## src/rtl/matmult_result_drain_pkg.sv

```systemverilog
// rtl/matmult_result_drain_pkg.sv - shared constants and state encoding for the matmult result drain
//
// Purpose : default widths tied to the kernel's output-width / output-address-width
//           constants, frame size derived from the kernel execution-cycle count,
//           and the COLLECT/DRAIN state encoding.
// Ports   : none (package).
// Options : MATMULT_DRAIN_SAT_EN selects the saturated output width in the build.

package matmult_result_drain_pkg;

   // Kernel-side constants (mirrors of the existing define.v values)
   localparam int OUTPUT_W      = 32;
   localparam int OUTPUT_ADDR_W = 6;
   localparam int EXECYCLE      = 70;

   // Defaults for the drain block
   localparam int DATA_W_DEF  = OUTPUT_W;
   localparam int ADDR_W_DEF  = OUTPUT_ADDR_W;
   localparam int NUM_RES_DEF = EXECYCLE - 6;
   localparam int OUT_W_DEF   = 16;

`ifdef MATMULT_DRAIN_SAT_EN
   localparam int OUT_DATA_W_DEF = OUT_W_DEF;
`else
   localparam int OUT_DATA_W_DEF = DATA_W_DEF;
`endif

   typedef enum logic {
      COLLECT = 1'b0,
      DRAIN   = 1'b1
   } drain_state_t;

   // Index width for NUM_RES-entry storage (never zero)
   function automatic int idx_width(input int depth);
      return (depth > 1) ? $clog2(depth) : 1;
   endfunction

endpackage

```

## src/rtl/matmult_result_drain_if.sv

```systemverilog
// rtl/matmult_result_drain_if.sv - kernel write interface and result stream interface
//
// Purpose : bundles the kernel result strobe (Wr_en/Wr_addr/C) and the outgoing
//           valid/ready result stream (Out_valid/Out_ready/Out_data/Out_last).
// matmult_result_wr_if    : master = kernel (drives Wr_en, Wr_addr, C), slave = drain.
// matmult_result_drain_if : master = drain (drives Out_valid, Out_data, Out_last),
//                           slave = host/DMA (drives Out_ready).

interface matmult_result_wr_if
   import matmult_result_drain_pkg::*;
#(
   parameter int DATA_W = DATA_W_DEF,
   parameter int ADDR_W = ADDR_W_DEF
) ();
   logic              Wr_en;
   logic [ADDR_W-1:0] Wr_addr;
   logic [DATA_W-1:0] C;

   modport master (output Wr_en, Wr_addr, C);
   modport slave  (input  Wr_en, Wr_addr, C);
endinterface

interface matmult_result_drain_if
   import matmult_result_drain_pkg::*;
#(
   parameter int DATA_W = OUT_DATA_W_DEF
) ();
   logic              Out_valid;
   logic              Out_ready;
   logic [DATA_W-1:0] Out_data;
   logic              Out_last;

   modport master (output Out_valid, Out_data, Out_last, input  Out_ready);
   modport slave  (input  Out_valid, Out_data, Out_last, output Out_ready);
endinterface

```

## src/rtl/matmult_result_ram.sv

```systemverilog
// rtl/matmult_result_ram.sv - simple dual-port result buffer with synchronous read
//
// Purpose : DEPTH x DATA_W storage, one write port and one registered read port.
//           The array and the read register carry no reset.
// Ports   : clk (rising edge), we/wa/wd write port, ra read address,
//           rd read data (registered, valid one edge after ra).

module matmult_result_ram
   import matmult_result_drain_pkg::*;
#(
   parameter int DATA_W = DATA_W_DEF,
   parameter int DEPTH  = NUM_RES_DEF,
   parameter int AW     = idx_width(DEPTH)
) (
   input  logic              clk,
   input  logic              we,
   input  logic [AW-1:0]     wa,
   input  logic [DATA_W-1:0] wd,
   input  logic [AW-1:0]     ra,
   output logic [DATA_W-1:0] rd
);

   logic [DATA_W-1:0] mem [DEPTH];

   always_ff @(posedge clk) begin
      if (we) begin
         mem[wa] <= wd;
      end
      rd <= mem[ra];
   end

endmodule

```

## src/rtl/matmult_result_drain.sv

```systemverilog
// rtl/matmult_result_drain.sv - buffers one frame of kernel results and streams it out in order
//
// Purpose : collects NUM_RES result words by address, then drains them in address
//           order over a valid/ready stream; flags out-of-range and late writes.
// Ports   : Clk, Rst (async, active high)
//           wr  (matmult_result_wr_if.slave)    : Wr_en, Wr_addr, C from the kernel
//           out (matmult_result_drain_if.master): Out_valid, Out_ready, Out_data, Out_last
//           Clr_flags in  : synchronous clear of the sticky flags
//           Busy      out : high while draining
//           Err_addr  out : sticky, write with Wr_addr >= NUM_RES
//           Err_overrun out : sticky, write dropped because the frame was draining
// Options : MATMULT_DRAIN_SAT_EN - Out_data becomes OUT_W bits, signed-saturated.

module matmult_result_drain
   import matmult_result_drain_pkg::*;
#(
   parameter int DATA_W  = DATA_W_DEF,
   parameter int ADDR_W  = ADDR_W_DEF,
`ifdef MATMULT_DRAIN_SAT_EN
   parameter int OUT_W   = OUT_W_DEF,
`endif
   parameter int NUM_RES = NUM_RES_DEF
) (
   input  logic                  Clk,
   input  logic                  Rst,
   matmult_result_wr_if.slave    wr,
   matmult_result_drain_if.master out,
   input  logic                  Clr_flags,
   output logic                  Busy,
   output logic                  Err_addr,
   output logic                  Err_overrun
);

   localparam int CNT_W = ADDR_W + 1;
   localparam int IDX_W = idx_width(NUM_RES);

   drain_state_t      state, state_nxt;
   logic [CNT_W-1:0]  fill_cnt;
   logic [NUM_RES-1:0] vbits;
   logic [ADDR_W-1:0] rd_ptr;
   logic [ADDR_W-1:0] rd_addr;
   logic              out_valid;
   logic              last_word;
   logic [DATA_W-1:0] rd_data;
   logic [IDX_W-1:0]  wr_idx;
   logic [IDX_W-1:0]  rd_idx;

   logic in_range;
   logic wr_store;
   logic wr_new;
   logic fill_done;
   logic hs;
   logic last_hs;
   logic err_addr_set;
   logic err_ovr_set;

   // ---------------------------------------------------------------
   // Write decode and handshake
   // ---------------------------------------------------------------
   always_comb begin
      in_range  = ({1'b0, wr.Wr_addr} < CNT_W'(NUM_RES));
      wr_idx    = wr.Wr_addr[IDX_W-1:0];
      wr_new    = wr_store && !vbits[wr_idx];
      fill_done = wr_new && (fill_cnt == CNT_W'(NUM_RES - 1));
      last_word = out_valid && (rd_ptr == ADDR_W'(NUM_RES - 1));
      hs        = out_valid && out.Out_ready;
      last_hs   = hs && last_word;
      // Prefetch the next word on a handshake so the stream has no bubble;
      // after the final word the pointer is not advanced past the frame.
      rd_addr   = (hs && !last_word) ? rd_ptr + ADDR_W'(1) : rd_ptr;
      rd_idx    = rd_addr[IDX_W-1:0];
   end

   // ---------------------------------------------------------------
   // FSM: state register / next state / outputs
   // ---------------------------------------------------------------
   always_ff @(posedge Clk or posedge Rst) begin
      if (Rst) begin
         state <= COLLECT;
      end else begin
         state <= state_nxt;
      end
   end

   always_comb begin
      state_nxt = state;
      case (state)
         COLLECT: if (fill_done) state_nxt = DRAIN;
         DRAIN:   if (last_hs)   state_nxt = COLLECT;
         default:                state_nxt = COLLECT;
      endcase
   end

   always_comb begin
      Busy         = 1'b0;
      wr_store     = 1'b0;
      err_addr_set = 1'b0;
      err_ovr_set  = 1'b0;
      case (state)
         COLLECT: begin
            wr_store     = wr.Wr_en && in_range;
            err_addr_set = wr.Wr_en && !in_range;
         end
         DRAIN: begin
            Busy        = 1'b1;
            // Covers the final-handshake cycle too: the frame is still draining.
            err_ovr_set = wr.Wr_en;
         end
         default: ;
      endcase
   end

   // ---------------------------------------------------------------
   // Fill tracking and read pointer
   // ---------------------------------------------------------------
   always_ff @(posedge Clk or posedge Rst) begin
      if (Rst) begin
         fill_cnt  <= '0;
         vbits     <= '0;
         rd_ptr    <= '0;
         out_valid <= 1'b0;
      end else begin
         case (state)
            COLLECT: begin
               out_valid <= 1'b0;
               rd_ptr    <= '0;
               if (wr_new) begin
                  vbits[wr_idx] <= 1'b1;
                  fill_cnt      <= fill_cnt + CNT_W'(1);
               end
            end
            DRAIN: begin
               if (last_hs) begin
                  out_valid <= 1'b0;
                  rd_ptr    <= '0;
                  fill_cnt  <= '0;
                  vbits     <= '0;
               end else begin
                  // First DRAIN cycle issues the read of word 0; valid follows.
                  out_valid <= 1'b1;
                  if (hs) begin
                     rd_ptr <= rd_ptr + ADDR_W'(1);
                  end
               end
            end
            default: ;
         endcase
      end
   end

   // ---------------------------------------------------------------
   // Sticky flags: a new error wins over a simultaneous clear
   // ---------------------------------------------------------------
   always_ff @(posedge Clk or posedge Rst) begin
      if (Rst) begin
         Err_addr    <= 1'b0;
         Err_overrun <= 1'b0;
      end else begin
         if (err_addr_set)   Err_addr <= 1'b1;
         else if (Clr_flags) Err_addr <= 1'b0;
         if (err_ovr_set)    Err_overrun <= 1'b1;
         else if (Clr_flags) Err_overrun <= 1'b0;
      end
   end

   // ---------------------------------------------------------------
   // Result buffer
   // ---------------------------------------------------------------
   matmult_result_ram #(
      .DATA_W (DATA_W),
      .DEPTH  (NUM_RES),
      .AW     (IDX_W)
   ) u_ram (
      .clk (Clk),
      .we  (wr_store),
      .wa  (wr_idx),
      .wd  (wr.C),
      .ra  (rd_idx),
      .rd  (rd_data)
   );

   // ---------------------------------------------------------------
   // Output stream; data is forced to zero whenever nothing is presented
   // ---------------------------------------------------------------
   assign out.Out_valid = out_valid;
   assign out.Out_last  = last_word;

`ifdef MATMULT_DRAIN_SAT_EN
   localparam logic signed [DATA_W-1:0] SAT_MAX = DATA_W'((64'sd1 <<< (OUT_W - 1)) - 64'sd1);
   localparam logic signed [DATA_W-1:0] SAT_MIN = ~SAT_MAX;

   logic [OUT_W-1:0] sat_data;

   always_comb begin
      if ($signed(rd_data) > SAT_MAX) begin
         sat_data = {1'b0, {(OUT_W - 1){1'b1}}};
      end else if ($signed(rd_data) < SAT_MIN) begin
         sat_data = {1'b1, {(OUT_W - 1){1'b0}}};
      end else begin
         sat_data = rd_data[OUT_W-1:0];
      end
   end

   assign out.Out_data = out_valid ? sat_data : '0;
`else
   assign out.Out_data = out_valid ? rd_data : '0;
`endif

endmodule

```

## src/flat_wrapper.sv

```systemverilog
// flat-port wrapper written by rule: the top's interface ports become plain ports
module matmult_result_drain_flat import matmult_result_drain_pkg::*;
#(
   parameter int DATA_W  = DATA_W_DEF,
   parameter int ADDR_W  = ADDR_W_DEF,

   parameter int NUM_RES = NUM_RES_DEF
)
  (Clk, Rst, Clr_flags, Busy, Err_addr, Err_overrun, wr_Wr_en, wr_Wr_addr, wr_C, out_Out_valid, out_Out_data, out_Out_last, out_Out_ready);
  matmult_result_wr_if #(.DATA_W(DATA_W), .ADDR_W(ADDR_W)) wr_i ();
  matmult_result_drain_if #(.DATA_W(DATA_W)) out_i ();
  input  logic Clk;
  input  logic Rst;
  input  logic Clr_flags;
  output logic Busy;
  output logic Err_addr;
  output logic Err_overrun;
  input wire logic [$bits(wr_i.Wr_en)-1:0] wr_Wr_en;
  input wire logic [$bits(wr_i.Wr_addr)-1:0] wr_Wr_addr;
  input wire logic [$bits(wr_i.C)-1:0] wr_C;
  output wire logic [$bits(out_i.Out_valid)-1:0] out_Out_valid;
  output wire logic [$bits(out_i.Out_data)-1:0] out_Out_data;
  output wire logic [$bits(out_i.Out_last)-1:0] out_Out_last;
  input wire logic [$bits(out_i.Out_ready)-1:0] out_Out_ready;
  assign wr_i.Wr_en = wr_Wr_en;
  assign wr_i.Wr_addr = wr_Wr_addr;
  assign wr_i.C = wr_C;
  assign out_Out_valid = out_i.Out_valid;
  assign out_Out_data = out_i.Out_data;
  assign out_Out_last = out_i.Out_last;
  assign out_i.Out_ready = out_Out_ready;
  matmult_result_drain #(.DATA_W(DATA_W), .ADDR_W(ADDR_W), .NUM_RES(NUM_RES)) u_core (.Clk(Clk), .Rst(Rst), .wr(wr_i), .out(out_i), .Clr_flags(Clr_flags), .Busy(Busy), .Err_addr(Err_addr), .Err_overrun(Err_overrun));
endmodule
```

## config.mk

```make
export PLATFORM = ihp-sg13g2
export DESIGN_NAME = matmult_result_drain_flat
export DESIGN_NICKNAME = d
export VERILOG_FILES = /design/src/rtl/matmult_result_drain_pkg.sv /design/src/rtl/matmult_result_drain_if.sv /design/src/rtl/matmult_result_ram.sv /design/src/rtl/matmult_result_drain.sv /design/src/flat_wrapper.sv
export SDC_FILE = /design/constraint.sdc
export NUM_CORES = 2
export LEC_CHECK = 0
export ABC_AREA = 0
export BUFFER_PORTS_ARGS = -buffer_cell sg13g2_buf_4
export CORE_MARGIN = 24
export CORE_UTILIZATION = 68
export CTS_BUF_LIST = sg13g2_buf_8
export CTS_CLUSTER_DIAMETER = 40
export DETAILED_ROUTE_END_ITERATION = 8
export GPL_TIMING_DRIVEN = 0
export PLACE_DENSITY = 0.89
export SLEW_MARGIN = 20
export SYNTH_ARGS = -nofsm -noshare
export SYNTH_HDL_FRONTEND = slang
export SYNTH_SLANG_ARGS = --single-unit
```

## constraint.sdc

```tcl
create_clock -name Clk -period 3.3 [get_ports Clk]
set_input_delay 0.66 -clock Clk [delete_from_list [all_inputs] [get_ports Clk]]
set_output_delay 0.66 -clock Clk [all_outputs]
set_load 0.005 [all_outputs]
```

### After elaboration in Yosys (flattened, before gate mapping)

Memories as Yosys holds them, arrays and structs flattened. A register that Yosys moved wholly into a read port is not among the register bits.
Index checks and enable logic that the tools add are counted.

* reduce and logical (&&, ||, !) cells: 11
* $add $sub $neg: 2
* bitwise operators: 2
* magnitude comparators: 2
* muxes and demuxes: 26
* equal/unequal tests: 5

Operator list (number)
* 64-bit 2-to-1 mux: 2
* 64-bit one-hot mux with 2 select lines: 1
* 64-bit bitwise OR: 1
* 32-bit 2-to-1 mux: 1
* 6-bit 2-to-1 mux: 3
* 7-bit 2-to-1 mux: 2
* 7-bit one-hot mux with 2 select lines: 1
* 6-bit one-hot mux with 2 select lines: 1
* 1-bit 2-to-1 mux: 11
* 7-bit by 1-bit adder with 7-bit output (second input constant): 1
* 7-bit by 6-bit == test with 1-bit output (second input constant): 1
* 1-bit logical AND: 7
* 6-bit by 7-bit less-than comparator with 1-bit output (second input constant): 1
* 6-bit by 1-bit adder with 6-bit output (second input constant): 1
* 1-bit binary-select mux with 6-bit select: 1
* 1-bit demux with 6-bit select: 1
* 6-bit == test (second input constant): 1
* 6-bit by 1-bit greater-or-equal comparator with 1-bit output (second input constant): 1
* 1-bit one-hot mux with 2 select lines: 2
* 3-bit inequality test (second input constant): 1
* 1-bit logical NOT: 2
* 2-bit by 1-bit inequality test with 1-bit output (second input constant): 1
* 2-bit inequality test (second input constant): 1
* 2-bit AND reduction: 1
* 2 further kinds: 2

* memories: 1
* flip-flop bits (word level): 80
* output and inout bits: 37
* word-level logic and storage cells: 55
* bits in writable memories: 2048
* input bits: 43

Memory list
* u_core.u_ram.mem: depth 64, bits a word 32, read ports 1, clocked after memory_dff 1, write ports 1, line matmult_result_ram.sv:23 `logic [DATA_W-1:0] mem [DEPTH];`

### Longest topological paths before layout

* depth in word-level cells: 7
* mapped depth: 15
* mapped depth without buffers: 8

### Cells and area by module

From an unflattened synthesis, not the netlist that was laid out.

* cells, all modules: 6439
* area, all modules: 184106.2 um^2

By module, submodules not included
* matmult_result_ram: cells an instance 5901, seq. area each 101896.7 um^2, instances 1, area each 175720.4 um^2
* matmult_result_drain: cells an instance 538, seq. area each 3919.1 um^2, instances 1, area each 8385.8 um^2

### Least setup slack after synthesis

Ideal clock, no wire load.

* path type: input -> register
* start point: in out_Out_ready
* end point: reg u_core.u_ram.rd[24], read port of u_core.u_ram.mem
* slack: 1.135 ns
* buffers on the path: 6
* data arrival time: 2.041 ns
* required time: 3.176 ns
* stages on the path: 13
* library setup time: 0.124 ns
* cell sequence: buf_8 -> and4_1 -> buf_8 -> nor2_1 -> buf_4 -> nor2_2 -> buf_8 -> buf_16 -> buf_8 -> mux4_1 -> a221oi_1 -> a221oi_1 -> or4_1

* longest elaborated chain between the ends: 3

RTL lines
* from (decl): line flat_wrapper.sv:24 `input wire logic [$bits(out_i.Out_ready)-1:0] out_Out_ready;`
* 1-bit logical AND: line matmult_result_drain.sv:66 `hs = out_valid && out.Out_ready;`
* 1-bit logical AND: line matmult_result_drain.sv:70 `rd_addr = (hs && !last_word) ? rd_ptr + ADDR_W'(1) : rd_ptr;`
* 6-bit 2-to-1 mux: line matmult_result_drain.sv:70
* to (decl): line matmult_result_ram.sv:20 `output logic [DATA_W-1:0] rd`

Every way passes these cells.
A chain may end at the register's enable or synchronous reset.

### Worst setup path in the final report

* start point: reg u_core.out_valid, in the netlist u_core.out.Out_valid
* end point: reg u_core.u_ram.rd[29], read port of u_core.u_ram.mem

* longest elaborated chain between the ends: 4
* elaborated cells on any way between the ends: 5
* classes of those cells: mux (1); reduce/logical (4)

RTL lines
* from (decl): line matmult_result_drain.sv:42 `logic out_valid;`
* from (signal assigned): line matmult_result_drain.sv:121 `out_valid <= 1'b0;`
* from (signal assigned): line matmult_result_drain.sv:125 `out_valid <= 1'b0;`
* from (signal assigned): line matmult_result_drain.sv:134 `out_valid <= 1'b0;`
* 1-bit logical AND: line matmult_result_drain.sv:65 `last_word = out_valid && (rd_ptr == ADDR_W'(NUM_RES - 1));`
* 1-bit logical NOT: line matmult_result_drain.sv:70
* 1-bit logical AND (*): line matmult_result_drain.sv:70
* 6-bit 2-to-1 mux (*): line matmult_result_drain.sv:70

Every way passes the cells marked *; elsewhere a longest branch is shown, timed or not.

==> results.py <==
metrics = {
    "outcome": {
        "status": "complete, but fails checks",
        "violations": "fanout limit, setup timing",
    },
    "placed_design": {
        "place_congestion": 0.7502,
        "portBuffers": 39,
        "place_inst": 10840,
        "placed_area_um2": 209600,
        "dp_hpwl_um": 587800,
    },
    "clock_network": {
        "clockBufferDepth": 4,
        "clk_latency_ns": 0.56,
        "numCtsBuffers": 471,
        "cts_tree": "done",
        "h-tree-depth": 6,
        "root_buffer": "buf_8",
        "cts_hold_buffers": 0,
        "clkTransAtPathRegs_ns": 0.03,
        "clock_sinks": 2160,
    },
    "sta": {
        "max_clock_freq_ghz": 0.2871,
        "min_period_ns": 3.484,
        "timing.final.crit_share_pct": 105.6,
        "finalSetupViolations": 19,
        "finalClockSkew_ns": 0.02717,
        "relSlewSlack_pct": 56.48,
        "fin_ws_ns": -0.1836,
        "drv_fanout": 6,
        "worstMarginPinSlew_ns": 1.091,
        "hold_violations": 0,
        "slew_viol_final": 0,
    },
    "global_route": {
        "grt_max_degree": 17,
        "use_metal2_pct": 52.64,
        "metal4_usage_pct": 17.23,
        "use_metal3_pct": 42.34,
        "busiest_layer": "Metal2",
        "grt_pass1_vias": 82680,
        "grt_first_pass_wirelength_um": 970800,
        "grt.overflow.total": 0,
        "antenna_found_initial": 10,
        "grt_usage_pct": 28.74,
    },
    "power_and_ir_drop": {
        "p_leak_uw": 4.913,
        "vdd_drop_max_mv": 12.33,
        "p_per_area_nw_per_um2": 298.8,
    },
    "floorplan": {
        "die_x_um": 574.4,
        "initial_utilization_pct": 68.67,
        "core_area_um2": 274400,
        "num_rows": 138,
        "die_h_um": 574.4,
        "dieArea_um2": 330000,
        "tapCellCount": 0,
        "num_io_pins": 80,
    },
    "cells_and_area": {
        "fin_nets": 11360,
        "final_core_util_pct": 82.30,
        "fin_area_um2": 225800,
        "drive_gt1_share_pct": 13.80,
        "area_delta_synth_final_pct": 19.84,
        "final_cells": 11640,
    },
    "detailed_routing": {
        "drc": 0,
        "drt_iter0_markers": 16380,
        "drtPass1Iterations": 9,
        "viasPerCell": 7.990,
        "drtAntennaViolNets": 0,
        "wl_per_cell_um": 65.99,
        "num_vias": 93000,
        "routed_wl_um": 768100,
    },
    "critical_path": {
        "arrival_ns": 3.80,
        "crit_path_top_delay_cell": "nor4_2",
        "worstPathBufferInverterCount": 11,
        "critical_path.max_fanout": 8,
        "slowest_delay_ns": 0.38,
        "crit_family": "buffers and inverters",
        "cp_cell_sequence": "buf_8 > buf_8 > buf_2 > nand3_1 > buf_4 > nand2_1 > buf_2 > nand2_2 > buf_8 > buf_4 > buf_4 > buf_2 > buf_4 > buf_4 > nand2_1 > nand3_1 > a22oi_1 > nor4_2",
        "cpMostUsedCell": "buf_4",
        "startpoint_type": "flip-flop",
        "end_kind": "flip-flop",
        "worstSetupPathType": "reg2reg",
        "required_ns": 3.61,
    },
    "logic_synthesis": {
        "yosysTopAreaCellShare_pct": 56.15,
        "avgSynthCellArea_um2": 23.65,
        "synth_cell_types": 41,
        "synth_top_area_cell": "dfrbpq_1",
        "yosys_warnings": 1,
        "ys_ff_latch": 2160,
        "synth_area_um2": 188500,
        "ys_seq_area_share_pct": 56.15,
        "synthCells": 7970,
        "ys_top_cells_by_area": "dfrbpq_1 (56%), mux2_1 (23%), mux4_1 (3.7%), buf_8 (1.9%), buf_2 (1.6%)",
    },
    "job": {
        "drv_cap": 0,
    },
    "min_path": {
        "hold_class": "reg2reg",
    },
}
logic make-up after synthesis:
family | count (synthesis) | share of synthesized area, %
AOI/OAI and AO/OA | 719 | 3.986
xor gates and xnor gates | 6 | 0.04621
buffers and inverters | 1005 | 6.192
DFF | 2160 | 56.15
muxes | 2551 | 26.50
other | 2 | 0.007702
and+or+nand+nor | 1527 | 7.120
final cells by class:
class | count | area (um2)
diodes | 18 | 97.98
plain buffers | 946 | 11450
clock buffers | 563 | 13280
clock inverters | 216 | 1751
fillers | 8576 | 48580
inverters | 59 | 328.4
multi-input cells | 4803 | 71040
flip-flops and latches | 2160 | 105800
tie cells | 2081 | 15100
repair buffers | 794 | 6978
tightest hold or removal path: stages, from the launching register on:
cell	delay, ns
dfrbpq_1	0.18
a21oi_1	0.04
nor2_1	0.03
cell usage after synthesis, drive strengths merged:
library cell,instances
a21o,27
a21oi,169
a221oi,117
a22oi,137
and2,62
and3,27
and4,13
buf,946
dfrbpq,2160
inv,59
mux2,2368
mux4,183
nand2,395
nand2b,62
nand3,200
nand3b,53
nand4,70
nor2,337
nor2b,24
nor3,144
nor4,105
o21ai,269
or2,22
or3,7
or4,6
tiehi,1
tielo,1
xnor2,5
xor2,1
repair_timing:
action	4_1_cts	5_1_grt
pin swaps	14	9
setup buffers	1	0
resized for setup	261	36
endpoints found under the setup margin	32	23
power by group:
group | internal [uW] | total (uW) | switching, uW
registers | 38900 | 40000 | 1100
clock network | 12900 | 21700 | 8820
logic | 2420 | 5690 | 3270
stage by stage:
| step | setup slack [ns] | hold WS, ns | total power (uW) | TNS, ns |
|---|---|---|---|---|
| after CTS | 0.001903 | 0.2349 | 66170 | 0 |
| after global routing | -0.01756 | 0.2090 | 67950 | -0.02613 |
| after global placement | -0.06544 | 0.2704 | 44620 | -0.07491 |
| after detailed placement | -1.984 | 0.2747 | 45330 | -50.91 |
| after floorplan | 1.044 | 0.2596 | 43070 | 0 |
| final | -0.1836 | 0.2847 | 67470 | -2.178 |
sequential cells by signal (all words and copies together), names as in the netlist:
signal / cells
u_core.state: 1
u_core.rd_ptr: 6
u_core.u_ram.mem: 2048
u_core.out.Out_valid: 1
u_core.fill_cnt: 7
u_core.vbits: 64
u_core.u_ram.rd: 32
u_core.Err_overrun: 1
layout by cell type, fill, tap and decap left out, types with 96 or more instances in the layout:
| cell | instances |
|---|---|
| a221oi_1 | 117 |
| dfrbpq_1 | 2159 |
| nor3_1 | 137 |
| a22oi_1 | 137 |
| nand2_1 | 389 |
| buf_8 | 738 |
| buf_1 | 892 |
| mux4_1 | 183 |
| buf_4 | 236 |
| tiehi | 2080 |
| nand3_1 | 200 |
| mux2_1 | 2368 |
| a21oi_1 | 167 |
| inv_1 | 126 |
| o21ai_1 | 269 |
| nor2_1 | 320 |
| buf_2 | 425 |
| nor4_1 | 96 |
worst paths after layout:
path | from | end | slack, ns | cells past startpoint
hold reg to reg | u_core.vbits[18]$_DFFE_PP0P_ | u_core.vbits[18]$_DFFE_PP0P_ | 0.28 | 2
max in group asynchronous | Rst | u_core.vbits[51]$_DFFE_PP0P_ | 1.66 | 6
setup reg to reg | u_core.out.Out_valid$_DFF_PP0_ | u_core.u_ram.rd[29]$_DFF_P_ | -0.18 | 18
min in group asynchronous | Rst | u_core.vbits[9]$_DFFE_PP0P_ | 0.62 | 3
hold / removal | u_core.vbits[18]$_DFFE_PP0P_ | u_core.vbits[18]$_DFFE_PP0P_ | 0.28 | 2
setup / recovery | u_core.out.Out_valid$_DFF_PP0_ | u_core.u_ram.rd[29]$_DFF_P_ | -0.18 | 18
metal layers:
metal	routed length (um)	vias up
Metal5	52150	-
Metal4	169700	2820
Metal3	295300	11420
Metal1	-	35420
Metal2	251000	43340
(Power assumes the default switching activity.)
